[src/rtl/serial_dot_product_pkg.sv]
// Shared types and width helpers for the serial dot-product engine.
package serial_dot_product_pkg;

  typedef enum logic [1:0] {
    LOAD_A = 2'd0,
    MAC_B  = 2'd1,
    OUT    = 2'd2
  } sdp_state_t;

  // Result width wide enough to hold LEN full-scale products without wrap.
  function automatic int unsigned out_width(input int unsigned data_w, input int unsigned len);
    return (2 * data_w) + 32'($clog2(len + 1));
  endfunction

endpackage

[src/rtl/sdp_mul_ext.sv]
// Single DATA_W x DATA_W multiplier, extended to the accumulator width.
module sdp_mul_ext
  import serial_dot_product_pkg::*;
#(
  parameter int unsigned DATA_W = 8,
  parameter int unsigned SIGNED = 0,
  parameter int unsigned OUT_W  = 18
) (
  input  logic [DATA_W-1:0] a,
  input  logic [DATA_W-1:0] b,
  output logic [OUT_W-1:0]  p_c
);

  localparam int unsigned PROD_W = 2 * DATA_W;
  localparam int unsigned EXT_W  = OUT_W - PROD_W;

  generate
    if (SIGNED != 0) begin : g_signed
      logic signed [PROD_W-1:0] a_ext;
      logic signed [PROD_W-1:0] b_ext;
      logic signed [PROD_W-1:0] prod;

      // Two's complement product, sign-extended into the accumulator width.
      always_comb begin
        a_ext = PROD_W'($signed(a));
        b_ext = PROD_W'($signed(b));
        prod  = a_ext * b_ext;
        p_c   = {{EXT_W{prod[PROD_W-1]}}, prod};
      end
    end else begin : g_unsigned
      logic [PROD_W-1:0] a_ext;
      logic [PROD_W-1:0] b_ext;
      logic [PROD_W-1:0] prod;

      // Unsigned product, zero-extended into the accumulator width.
      always_comb begin
        a_ext = PROD_W'(a);
        b_ext = PROD_W'(b);
        prod  = a_ext * b_ext;
        p_c   = {{EXT_W{1'b0}}, prod};
      end
    end
  endgenerate

endmodule

[src/rtl/serial_dot_product.sv]
// Serial dot-product engine: buffers a[], then multiply-accumulates against b[]
// as it streams in, and holds the result until the consumer takes it.
module serial_dot_product
  import serial_dot_product_pkg::*;
#(
  parameter int unsigned  DATA_W = 8,
  parameter int unsigned  LEN    = 3,
  parameter int unsigned  SIGNED = 0,
  localparam int unsigned OUT_W  = out_width(DATA_W, LEN)
) (
  input  logic              clk,
  input  logic              reset,
  input  logic [DATA_W-1:0] din,
  input  logic              din_valid,
  output logic              din_ready,
  output logic [OUT_W-1:0]  dout,
  output logic              dout_valid,
  input  logic              dout_ready
);

  localparam int unsigned      IDX_W    = (LEN > 1) ? $clog2(LEN) : 1;
  localparam logic [IDX_W-1:0] IDX_LAST = IDX_W'(LEN - 1);

  sdp_state_t            state_q;
  sdp_state_t            state_d;
  logic [IDX_W-1:0]      idx_q;
  logic [IDX_W-1:0]      idx_d;
  logic [OUT_W-1:0]      acc_q;
  logic [OUT_W-1:0]      acc_d;
  logic [OUT_W-1:0]      dout_d;
  logic                  dout_valid_d;
  logic                  a_we;
  logic                  in_xfer;
  logic                  out_xfer;
  logic [LEN*DATA_W-1:0] a_buf;
  logic [DATA_W-1:0]     a_sel;
  logic [OUT_W-1:0]      prod;

  assign in_xfer  = din_valid && din_ready;
  assign out_xfer = dout_valid && dout_ready;
  assign a_sel    = a_buf[32'(idx_q) * DATA_W +: DATA_W];

  sdp_mul_ext #(
    .DATA_W (DATA_W),
    .SIGNED (SIGNED),
    .OUT_W  (OUT_W)
  ) u_mul (
    .a   (a_sel),
    .b   (din),
    .p_c (prod)
  );

  // State register.
  always_ff @(posedge clk) begin
    if (reset) begin
      state_q <= LOAD_A;
    end else begin
      state_q <= state_d;
    end
  end

  // Next-state and datapath update selection.
  always_comb begin
    state_d      = state_q;
    idx_d        = idx_q;
    acc_d        = acc_q;
    dout_d       = dout;
    dout_valid_d = dout_valid;
    a_we         = 1'b0;

    case (state_q)
      LOAD_A: begin
        if (in_xfer) begin
          a_we = 1'b1;
          if (idx_q == IDX_LAST) begin
            idx_d   = '0;
            acc_d   = '0;
            state_d = MAC_B;
          end else begin
            idx_d = idx_q + IDX_W'(1);
          end
        end
      end
      MAC_B: begin
        if (in_xfer) begin
          if (idx_q == IDX_LAST) begin
            dout_d       = acc_q + prod;
            dout_valid_d = 1'b1;
            idx_d        = '0;
            state_d      = OUT;
          end else begin
            acc_d = acc_q + prod;
            idx_d = idx_q + IDX_W'(1);
          end
        end
      end
      OUT: begin
        if (out_xfer) begin
          dout_valid_d = 1'b0;
          state_d      = LOAD_A;
        end
      end
      default: begin
        state_d = LOAD_A;
        idx_d   = '0;
      end
    endcase
  end

  // Datapath registers; din_ready tracks the next state so it is a clean flop.
  always_ff @(posedge clk) begin
    if (reset) begin
      idx_q      <= '0;
      acc_q      <= '0;
      a_buf      <= '0;
      dout       <= '0;
      dout_valid <= 1'b0;
      din_ready  <= 1'b1;
    end else begin
      idx_q      <= idx_d;
      acc_q      <= acc_d;
      dout       <= dout_d;
      dout_valid <= dout_valid_d;
      din_ready  <= (state_d != OUT);
      if (a_we) begin
        a_buf[32'(idx_q) * DATA_W +: DATA_W] <= din;
      end
    end
  end

endmodule

[config.mk]
export PLATFORM = ihp-sg13g2
export DESIGN_NAME = serial_dot_product
export DESIGN_NICKNAME = d
export VERILOG_FILES = /design/src/rtl/serial_dot_product_pkg.sv /design/src/rtl/sdp_mul_ext.sv /design/src/rtl/serial_dot_product.sv
export SDC_FILE = /design/constraint.sdc
export NUM_CORES = 1
export LEC_CHECK = 0
export BUFFER_PORTS_ARGS = -buffer_cell sg13g2_buf_4
export CORE_MARGIN = 25
export CORE_UTILIZATION = 40
export CTS_CLUSTER_DIAMETER = 150
export DETAILED_ROUTE_END_ITERATION = 12
export SYNTH_ARGS = -nofsm -noshare
export SYNTH_HDL_FRONTEND = slang
export SYNTH_SLANG_ARGS = --single-unit
[constraint.sdc]
create_clock -name clk -period 10.64 [get_ports clk]
set_clock_uncertainty 0.15 [all_clocks]
set_input_delay 1.064 -clock clk [delete_from_list [all_inputs] [get_ports clk]]
set_output_delay 1.064 -clock clk [all_outputs]
set_load 0.01 [all_outputs]
# --- Yosys cells after proc, flatten, opt, wreduce, memory -nomap -nowiden ---
# Cells that the tools add are included.
word_totals:
  output_inout_bits: 20
  mem_bits_rw: 0
  mem_bits_ro: 0
  n_memories: 0
  regBits: 66
  latch_bits: 0
op_classes:
  n_shift: 3
  order_cmp: 0
  mul: 1
  n_bitwise: 1
  n_div: 0
  reduce_logical: 10
  n_mux: 21
  add_sub_neg: 3
  eq_ne: 11
ops:
  columns: ["op", "n"]
  rows:
  - ["$mux 18", 4]
  - ["$pmux 18 s2", 1]
  - ["$neg 5->34", 1]
  - ["$shift 8x34->24 const A", 1]
  - ["$shiftx 8x34->24", 1]
  - ["$bwmux 24", 1]
  - ["$shiftx 24x6->8", 1]
  - ["$add 18x16->18", 1]
  - ["$mul 8x8->16", 1]
  - ["$mux 2", 7]
  - ["$ne 2x2->1 const B", 7]
  - ["$pmux 2 s3", 1]
  - ["$mux 1", 5]
  - ["$reduce_and 5->1", 1]
  - ["$eq 2x2->1 const B", 2]
  - ["$pmux 2 s2", 1]
  - ["$reduce_and 4->1", 1]
  - ["$reduce_bool 2->1", 2]
  - ["$reduce_and 3->1", 1]
  - ["$add 2x1->2 const B", 1]
  - ["$eq 2x1->1 const B", 1]
  - ["$logic_and 1x1->1", 2]
  - ["$logic_not 2->1", 1]
  - ["$ne 2x1->1 const B", 1]
  - ["other kinds (4)", 4]

# --- Longest topological paths before layout ---
# Gate-level depths: netlist (run 1).
depth:
  ltp_word: 6
  depth_mapped: 27
  ltp_nobuf: 18

# --- Modules after synthesis ---
# A second synthesis (run 1) with hierarchy kept.
unflattened:
  cells_unflattened: 1063
  area_unflattened_um2: 13149.5
by_module_without_submodules:
  columns: ["module", "cells_per_inst", "n_inst", "area_each_um2", "seq_area_each_um2"]
  rows:
  - ["serial_dot_product", 562, 1, 7904.8, 3233.3]
  - ["sdp_mul_ext", 501, 1, 5244.6, 0.0]

# --- Worst setup path after synthesis (run 1) ---
# OpenSTA, ideal clock, no wires.
synth_timing:
  path_kind: "input port to flip-flop"
  start: "in din[0]"
  end: "reg acc_q[16]"
  arrival_ns: 3.627
  setup_slack_ns: 6.737
  stages: 22
  required_time_ns: 10.364
  path_cell_list: "buf_1 > nand2b_1 > o21ai_1 > nor4_1 > mux2_1 > a21o_1 > mux2_1 > a22oi_1 > nand2_1 > nor2_1 > o21ai_1 > a221oi_1 > a21o_1 > and4_1 > buf_4 > or2_1 > buf_4 > a221oi_1 > buf_2 > or2_1 > a221oi_1 > a21oi_1"
synth_between:
  elab_chain_cells: 5
synth_lines:
  columns: ["element", "line", "text"]
  rows:
  - ["from (decl)", "serial_dot_product.sv:13", "input logic [DATA_W-1:0] din,"]
  - ["$mul 8x8->16", "sdp_mul_ext.sv:39", "prod = a_ext * b_ext;"]
  - ["$add 18x16->18", "serial_dot_product.sv:92", "acc_d = acc_q + prod;"]
  - ["$mux 18", "serial_dot_product.sv:86", "if (idx_q == IDX_LAST) begin"]
  - ["$mux 18", "serial_dot_product.sv:85", "if (in_xfer) begin"]
  - ["$pmux 18 s2", "serial_dot_product.sv:71", "case (state_q)"]
  - ["to (signal assigned)", "serial_dot_product.sv:114", "acc_q <= '0;"]
  - ["to (signal assigned)", "serial_dot_product.sv:121", "acc_q <= acc_d;"]
  - ["to (decl)", "serial_dot_product.sv:28", "logic [OUT_W-1:0] acc_q;"]
# Every way passes these cells. The select of a mux whose other input is x is not followed.
# A chain may end at the register's enable or synchronous reset.

# --- Worst setup path after layout (run 1) ---
layout_timing:
  start: "in din[7]"
  end: "reg acc_q[17]"
# The elaborated chain is that of the path after synthesis.

==> reports/metrics.yaml, run 1 <==
sta:
  fmax_ghz: 0.231
  drv_slew: 0
  grt_setup_unrepaired: "no"
  tightestPinTransition_ps: 690
  min_period_ps: 4320
  setup_viol: 0
  maxSlewHeadroom_pct: 72.5
  drv_fanout: 1
  fin_crit_sh_pct: 40.6
  setup_tns_ps: 0
  finalHoldViolations: 0
die:
  die_h_microns: 233
  die_w_microns: 233
  initial_core_util_pct: 40.5
  fp.dieArea_sq_um: 54500
  core_sq_um: 33200
  num_rows: 48
  io_pins: 32
  tap_cells: 0
setup_path:
  worstSetupStartpointType: "primary input"
  cp.arrival_ps: 4360
  path_max_fanout: 8
  crit_required_ps: 10680
  critical_path_class: "primary input to flip-flop"
  end_kind: "flip-flop"
place:
  dpl.hpwl_mm: 23.3
  port-buffer-count: 31
  placedCellCount: 1179
  gp_congestion: 0.466
synth:
  ys_seq_elements: 66
  ys_seq_area_share_pct: 24.0
  synth-main-ff-cell: "dfrbpq_1"
  avgSynthCellArea_sq_um: 12.2
  synthCells: 1103
  yosys.cell_types.count: 38
  yosys_warnings: 1
  synth.cell_area_sq_um: 13500
cts:
  cts.sinks: 66
  cts_setup_buffers: 0
  numCtsBuffers: 17
  clk_pin_slew_worst_paths_ps: 30
  clockBufferDepth: 2
  tritoncts: "done"
  post_cts_resized: 0
  cts_max_level: 4
  ctsHoldBuffers: 0
  clock_latency_ps: 300
  clock-root-buffer: "buf_8"
pwr:
  ir_worst_vdd_mv: 0.993
  power.leakage_uw: 1.20
  power_density_nw_per_um2: 55.2
detailed_routing:
  vias: 7706
  drc: 0
  drt-wirelength-per-cell_microns: 24.0
  wl_metal4_mm: 1.13
  wl_mm: 29.0
  postRouteAntennaNets: 0
  wl_metal2_mm: 15.0
  dr.pass1.iters: 5
  wl_metal3_mm: 12.9
  via_per_inst: 6.37
  drt_iter0_drc: 457
min_path:
  hold_path_class: "flip-flop to flip-flop"
global_routing:
  grt_remaining_overflow: 0
  grt_usage_pct: 7.18
  antenna_found_initial: 0
  grt_max_degree: 17
  grt_pass1_wl_mm: 46.7
  grt_pass1_vias: 7354
final_layout:
  area_growth_syn_to_layout_pct: 10.1
  n_antenna_cell: 0
  drive_gt1_share_pct: 4.88
  final_nets: 1210
  finalNonFillerCells: 1210
outcome:
  violations: "fanout limit"
  status: "finished, violations left"
flow_run:
  maxCapViolCount: 0
[final timing paths]
kind / from / end / slack [ps] / depth (start not counted)
setup / recovery: din[7] / acc_q[17] / 6320 / 20
hold / removal: state_q[1] / state_q[0] / 140 / 1
setup reg to reg: idx_q[1] / acc_q[17] / 6370 / 23
hold reg to reg: state_q[1] / state_q[0] / 140 / 1
[critical path: stages]
cell,delay [ps]
buf_4,70
buf_1,160
buf_1,190
inv_1,130
a221oi_1,150
or3_1,180
nand3_1,150
a21o_1,160
a221oi_1,320
nor3_1,90
nor4_1,160
nand4_1,160
xor2_1,230
or2_1,140
nor4_1,50
nor4_2,240
nand3b_1,200
a221oi_1,310
nand3b_1,140
nand3_1,70
[power by group]
group | total [uW] | switching, uW | internal (uW)
Sequential | 343 | 2.09 | 341
Clock | 330 | 99.7 | 229
Combinational | 145 | 92.2 | 52.6
[kinds of logic (layout without fill, tap and decap cells)]
| family | Yosys count | after routing | share of synthesized area, % |
|---|---|---|---|
| compound gates | 248 | 248 | 19.0 |
| xor+xnor | 106 | 106 | 11.4 |
| buf+inv | 131 | 173 | 8.40 |
| flops | 66 | 66 | 24.0 |
| mux | 23 | 23 | 3.12 |
| other cells | 1 | 66 | 0.0540 |
| simple gates | 528 | 528 | 33.9 |
[state kept, by name, indices dropped and copies added, names as in the netlist]
| register | cells |
|---|---|
| a_buf | 24 |
| acc_q | 18 |
| dout | 18 |
| idx_q | 2 |
| state_q | 2 |
| din_ready | 1 |
| dout_valid | 1 |
[placed cells by master, fill, tap and decap left out, types with 17 or more instances in the layout]
cell / synthesis / layout
xnor2_1: 77 / 77
buf_1: 67 / 77
buf_4: 10 / 31
nand2_1: 181 / 181
nor2_1: 87 / 87
a21oi_1: 91 / 91
nor3_1: 43 / 43
nand3_1: 49 / 49
inv_1: 33 / 47
and2_1: 29 / 29
tiehi: 1 / 66
o21ai_1: 70 / 70
nor2b_1: 20 / 20
a21o_1: 29 / 29
nand4_1: 31 / 31
a22oi_1: 30 / 30
nand2b_1: 17 / 17
mux2_1: 22 / 22
a221oi_1: 27 / 27
or2_1: 20 / 20
xor2_1: 29 / 29
dfrbpq_1: 66 / 66
[stage by stage]
step / hold WS (ps) / instance area, sq um / utilization, % / total power [uW] / worst slack, ps
final: 139 / 14800 / 44.6 / 818 / 6320
after global routing: 154 / 14800 / 44.6 / 853 / 5960
after CTS: 142 / 14800 / 44.6 / 822 / 6320
after detailed placement: 136 / 14000 / 42.2 / 489 / 6030
after global placement: 136 / 14000 / 42.2 / 488 / 6170
after floorplan: 113 / 13900 / - / 463 / 6740
[cells in the mapped netlist, types with 4 or more instances]
cell type  number  share of area (%)
nand2_1       181                9.8
a21oi_1        91                6.1
nor2_1         87                4.7
xnor2_1        77                8.3
o21ai_1        70                4.7
buf_1          67                3.6
dfrbpq_1       66                 24
nand3_1        49                3.3
nor3_1         43                2.9
inv_1          33                1.3
nand4_1        31                2.5
a22oi_1        30                2.4
a21o_1         29                2.7
and2_1         29                2.0
xor2_1         29                3.1
a221oi_1       27                2.9
mux2_1         22                3.0
nor2b_1        20                1.3
or2_1          20                1.3
nand2b_1       17                1.1
buf_2          14               0.94
and3_1         12                1.1
buf_4          10                1.1
nor4_1         10               0.81
or3_1           9               0.85
nand3b_1        6               0.57
and4_1          4               0.43
buf_8           4               0.70
[layer usage]
metal   up-vias  track usage, %  part of all wire (%)
Metal1     3978               -                     -
Metal3      206            11.3                    44
Metal2     3516            18.1                    51
Metal5        -               0                  0.20
Metal4        6          0.0881                   3.9
[cell type report]
class	instances	area (sq um)
tie cells	66	479
clock inverters	14	76.2
multi-input cells	905	9080
clock buffers	17	749
repair buffers	108	1010
inverters	34	187
flip-flops and latches	66	3230
fillers	2119	18400
(Power assumes the default switching activity.)
==> run 2, diff against run 1 <==
--- a/config.mk
+++ b/config.mk
@@ -5,6 +5,7 @@
 export SDC_FILE = /design/constraint.sdc
 export NUM_CORES = 1
 export LEC_CHECK = 0
+export ABC_AREA = 1
 export BUFFER_PORTS_ARGS = -buffer_cell sg13g2_buf_4
 export CORE_MARGIN = 25
 export CORE_UTILIZATION = 40
==> constraint.sdc (replaced) <==
create_clock -name clk -period 3.9 [get_ports clk]
set_clock_uncertainty 0.15 [all_clocks]
set_input_delay 0.39 -clock clk [delete_from_list [all_inputs] [get_ports clk]]
set_output_delay 0.39 -clock clk [all_outputs]
set_load 0.01 [all_outputs]
==> reports/metrics.yaml, run 2 <==
die:
  num_rows: 43
  die_h_microns: 215
  tap_cells: 0
  initial_core_util_pct: 40.8
  io_pins: 32
  fp.dieArea_sq_um: 46200
  die_w_microns: 215
  core_sq_um: 26700
cts:
  tritoncts: "done"
  cts.sinks: 66
  ctsHoldBuffers: 0
  clockBufferDepth: 2
  clock_latency_ps: 300
  cts_max_level: 4
  clock-root-buffer: "buf_8"
  clk_pin_slew_worst_paths_ps: 30
  post_cts_resized: 0
  numCtsBuffers: 17
  cts_setup_buffers: 0
synth:
  ys_seq_elements: 66
  ys_seq_area_share_pct: 29.7
  yosys.cell_types.count: 32
  netlist_top_cells_count: "199 x nand2_1, 108 x inv_1, 103 x a21oi_1, 83 x nand3_1, 72 x nor2_1"
  avgSynthCellArea_sq_um: 11.8
  yosys.area.top_type: "dfrbpq_1"
  synth.cell_area_sq_um: 10900
  synth_top_area_share_pct: 29.7
  yosysMostFrequentCell: "nand2_1"
  synthCells: 919
  synth.area.top_cells: "dfrbpq_1 30%, nand2_1 13%, a21oi_1 8.6%, xnor2_1 8.1%, nand3_1 6.9%"
  yosys_warnings: 1
  synth-main-ff-cell: "dfrbpq_1"
flow_run:
  maxCapViolCount: 0
final_layout:
  top_register: "a_buf"
  final_nets: 1042
  drive_gt1_share_pct: 9.69
  area_growth_syn_to_layout_pct: 14.0
  n_antenna_cell: 0
  largest_reg_flops: 24
  fill_cells: 1678
  mostFrequentLayoutCells: "199 x nand2_1, 122 x inv_1, 103 x a21oi_1, 83 x nand3_1, 72 x nor2_1"
  final_area_sq_um: 12400
  reg_top3: "a_buf x24, acc_q x18, dout x18"
  final_common_cell: "nand2_1"
detailed_routing:
  drt_iter0_drc: 240
  wl_mm: 20.3
  wl_metal4_microns: 587
  via_per_inst: 5.44
  vias: 5673
  drt-wirelength-per-cell_microns: 19.4
  wl_metal2_mm: 10.9
  drc: 0
  dr.pass1.iters: 5
  postRouteAntennaNets: 0
  wl_metal3_mm: 8.78
global_routing:
  grt_usage_pct: 6.11
  grt_pass1_vias: 5689
  grt.busiest_layer: "Metal2"
  grt_max_degree: 17
  grtUsagemetal4_pct: 0.125
  antenna_found_initial: 0
  grt_pass1_wl_mm: 33.1
  grt_remaining_overflow: 0
  metal3_usage_pct: 9.80
  groute.layer.metal2.usage_pct: 15.1
sta:
  tightestPinTransition_ps: 646
  grt_setup_unrepaired: "no"
  fmax_ghz: 0.292
  maxSlewHeadroom_pct: 74.2
  fin_crit_sh_pct: 87.9
  setup_tns_ps: 0
  setup_viol: 0
  min_period_ps: 3430
  drv_slew: 0
  drv_fanout: 1
  finalHoldViolations: 0
setup_path:
  crit_start: "idx_q[1]"
  end_kind: "flip-flop"
  crit_required_ps: 3910
  slowest_stage: "nand3_1"
  worstSetupStartpointType: "flip-flop"
  r2r_start: "idx_q[1]"
  cp.arrival_ps: 3440
  critical_path_class: "flip-flop to flip-flop"
  path_common_cell: "nand3_1"
  path_max_fanout: 8
  critPathMaxStageDelay_ps: 350
min_path:
  hold_path_class: "flip-flop to flip-flop"
  min-delay-start: "a_buf[12]"
outcome:
  violations: "fanout limit"
  status: "finished, violations left"
place:
  gp_congestion: 0.483
  dpl.hpwl_mm: 16.7
  port-buffer-count: 31
  place_area_sq_um: 11600
pwr:
  ir_worst_vdd_mv: 5.67
  power_density_nw_per_um2: 184
  power.leakage_uw: 0.943
==> run 2: metal layers <==
layer	vias up	part of all wire, %
Metal3	81	43
Metal5	-	0.16
Metal2	2465	54
Metal4	5	2.9
Metal1	3122	-
==> run 2: per-stage QoR <==
step                      total power, uW  hold WS (ps)  utilization [%]  instances  setup slack, ps
after floorplan                      1330           116                -        984             1020
after global placement               1390           139             43.4       1011              526
after detailed placement             1400           144             43.4       1011              459
after CTS                            2300           126             46.5       1042              420
after global routing                 2390           137             46.5       1042             91.0
final                                2280           146             46.5       1042              472
==> run 2: final cells by class <==
cell class / count / area, sq um / share of cell area [%]
repair buffers: 61 / 668 / 5.38
tie cells: 66 / 479 / 3.86
clock inverters: 14 / 76.2 / 0.614
flip-flops and latches: 66 / 3230 / 26.1
multi-input cells: 707 / 6580 / 53.0
clock buffers: 17 / 749 / 6.04
inverters: 111 / 624 / 5.03
==> run 2: worst paths after layout <==
kind,to,slack (ps),cells past startpoint
worst max-delay path,acc_q[17],470,26
worst min-delay path,a_buf[12],150,2
worst max register to register,acc_q[17],470,26
worst min register to register,a_buf[12],150,2
==> run 2: power breakdown <==
part / switching (uW) / total (uW) / internal, uW
sequential: 9.99 / 947 / 937
combinational: 282 / 448 / 166
clock: 260 / 885 / 624
==> run 2: logic make-up (layout without fill, tap and decap cells) <==
kind of cell / Yosys count / after routing / synth area share (%)
AOI/OAI and AO/OA: 164 / 164 / 14.0
xor gates and xnor gates: 95 / 95 / 12.7
buffers and inverters: 145 / 203 / 9.79
DFF: 66 / 66 / 29.7
other: 1 / 66 / 0.0667
and+or+nand+nor: 448 / 448 / 33.7
==> run 2: critical path, delay by kind of cell, from the launching register on <==
kind,cells,cell delay [ps]
AND/OR/NAND/NOR,21,2180
AO/OA/AOI/OAI,5,670
flip-flops,1,300
==> run 3, diff against run 2 <==
==> constraint.sdc (replaced) <==
create_clock -name clk -period 3.9 [get_ports clk]
set_clock_uncertainty 0.15 [all_clocks]
set_input_delay 0.585 -clock clk [delete_from_list [all_inputs] [get_ports clk]]
set_output_delay 0.585 -clock clk [all_outputs]
set_load 0.01 [all_outputs]
==> reports/metrics.yaml, run 3 (synthesized netlist as in run 2, its figures left out) <==
min_path:
  min-delay-start: "a_buf[9]"
  hold_path_class: "flip-flop to flip-flop"
  hold_end: "a_buf[9]"
  whs_path_depth: 2
place:
  gp_congestion: 0.482
  port-buffer-count: 31
  placedCellCount: 1012
  dpl.hpwl_mm: 16.5
global_routing:
  grt_usage_pct: 6.20
  grt_pass1_vias: 5551
  grt_remaining_overflow: 0
  antenna_found_initial: 0
  grt_max_degree: 17
  grt_pass1_wl_mm: 33.0
detailed_routing:
  drt-wirelength-per-cell_microns: 19.5
  drt_iter0_drc: 201
  wl_metal3_mm: 8.74
  wl_metal4_microns: 591
  drc: 0
  dr.pass1.iters: 4
  postRouteAntennaNets: 0
  via_per_inst: 5.34
  wl_mm: 20.4
  vias: 5584
  wl_metal2_mm: 11.0
final_layout:
  largest_reg_flops: 24
  n_antenna_cell: 0
  final_common_cell: "nand2_1"
  area_growth_syn_to_layout_pct: 14.3
  top_register: "a_buf"
  fin_util_pct: 46.6
  reg_top3: "a_buf x24, acc_q x18, dout x18"
  drive_gt1_share_pct: 9.75
  mostFrequentLayoutCells: "199 x nand2_1, 122 x inv_1, 103 x a21oi_1, 83 x nand3_1, 72 x nor2_1"
  final_nets: 1046
  finalNonFillerCells: 1046
pwr:
  power_frac_clock_pct: 39.1
  p_sw_uw: 560
  report.power.total_uw: 2290
  internal_power_uw: 1730
  p_comb_share_pct: 19.6
  power.leakage_uw: 0.936
  ir_worst_vdd_mv: 4.82
  power_frac_seq_pct: 41.3
  netSwitchingFraction_pct: 24.5
  power_density_nw_per_um2: 184
sta:
  grt_setup_unrepaired: "no"
  finalHoldViolations: 0
  fin_crit_sh_pct: 89.1
  drv_slew: 0
  maxSlewHeadroom_pct: 75.3
  whs_ps: 141
  drv_fanout: 1
  min_period_ps: 3470
  setup_viol: 0
  setup_tns_ps: 0
  tightestPinTransition_ps: 618
  fmax_ghz: 0.288
cts:
  cts.sinks: 66
  clock_latency_ps: 310
  ctsHoldBuffers: 0
  numCtsBuffers: 17
  clk_pin_slew_worst_paths_ps: 30
  tritoncts: "done"
  cts_max_level: 4
  clockBufferDepth: 2
  post_cts_resized: 0
  clock-root-buffer: "buf_8"
setup_path:
  rr_worst_depth: 23
  crit_chain: "nor2_2, nand2_1, nand3_1, nand2_2, xor2_1, xnor2_1, xnor2_1, a21oi_2, xnor2_1, o21ai_1, xnor2_1, xnor2_1, xnor2_1, nand3_1, nand2_2, nand2_2, nand2_2, nand3_1, nand2_2, nand3_1, nand3_1, nand3_1, a21oi_2"
  critical_path_class: "flip-flop to flip-flop"
  slowest_stage: "nand3_1"
  r2r_start: "idx_q[1]"
  critPathMaxStageDelay_ps: 370
  worstSetupStartpointType: "flip-flop"
  r2r_slack_ps: 430
  r2r-end: "acc_q[17]"
  crit_required_ps: 3920
  cp.arrival_ps: 3500
  path_max_fanout: 6
  end_kind: "flip-flop"
flow_run:
  maxCapViolCount: 0
die:
  die_h_microns: 215
  core_sq_um: 26700
  tap_cells: 0
  initial_core_util_pct: 40.8
  io_pins: 32
  die_w_microns: 215
  fp.dieArea_sq_um: 46200
  num_rows: 43
outcome:
  status: "finished, violations left"
  violations: "fanout limit"
## run 3: changes by cell type in the layout (fill, tap and decap cells not counted)
cell,change
buf_1,+3
buf_4,+1
## run 3: per-stage QoR
stage                     instance area, sq um  setup WS (ps)
after floorplan                          11400           1000
after global placement                   11600            477
after detailed placement                 11600            401
after CTS                                12400            346
after global routing                     12400           10.5
final                                    12400            426
## run 3: power by group through the flow
stage          Combinational [uW]  Clock (uW)  Sequential (uW)
2_1_floorplan                 377           0              950
3_3_place_gp                  438           0              954
3_5_place_dp                  443           0              955
4_1_cts                       445         916              946
5_1_grt                       507         957              947
6_report                      448         896              947
## run 3: what timing repair did
item,4_1_cts,5_1_grt
endpoints found under the hold margin,0,0
setup endpoints to repair,0,1
setup buffers,0,3
## run 3: how the worst max path moves through the flow
stage,slack (ps),start,end
after global placement,480,idx_q[0],acc_q[17]
after floorplan,1000,din[3],acc_q[17]
after CTS,350,idx_q[0],acc_q[17]
after global routing,10,idx_q[1],acc_q[17]
final,430,idx_q[1],acc_q[17]
after detailed placement,400,idx_q[0],acc_q[17]
## run 3: worst max-delay path, delay by kind of cell (launching register included)
kind	cells	cell delay (ps)
xor gates and xnor gates	7	1170
AOI/OAI and AO/OA	3	330
DFF	1	300
and+or+nand+nor	13	1400
## run 3: layer usage
metal / global-route usage, % / vias up / part of all wire [%]
Metal1: - / 3126 / -
Metal2: 15.6 / 2382 / 54
Metal3: 9.84 / 72 / 43
Metal4: 0 / 4 / 2.9
Metal5: 0 / - / 0.43
## run 3: cell type report
| cell class | instances | area [sq um] |
|---|---|---|
| fill | 1703 | 14200 |
| tie | 66 | 479 |
| multi-input combinational | 707 | 6580 |
| sequential | 66 | 3230 |
| clock inverter | 14 | 76.2 |
| timing repair buffer | 65 | 704 |
| clock buffer | 17 | 749 |
| inverter | 111 | 624 |
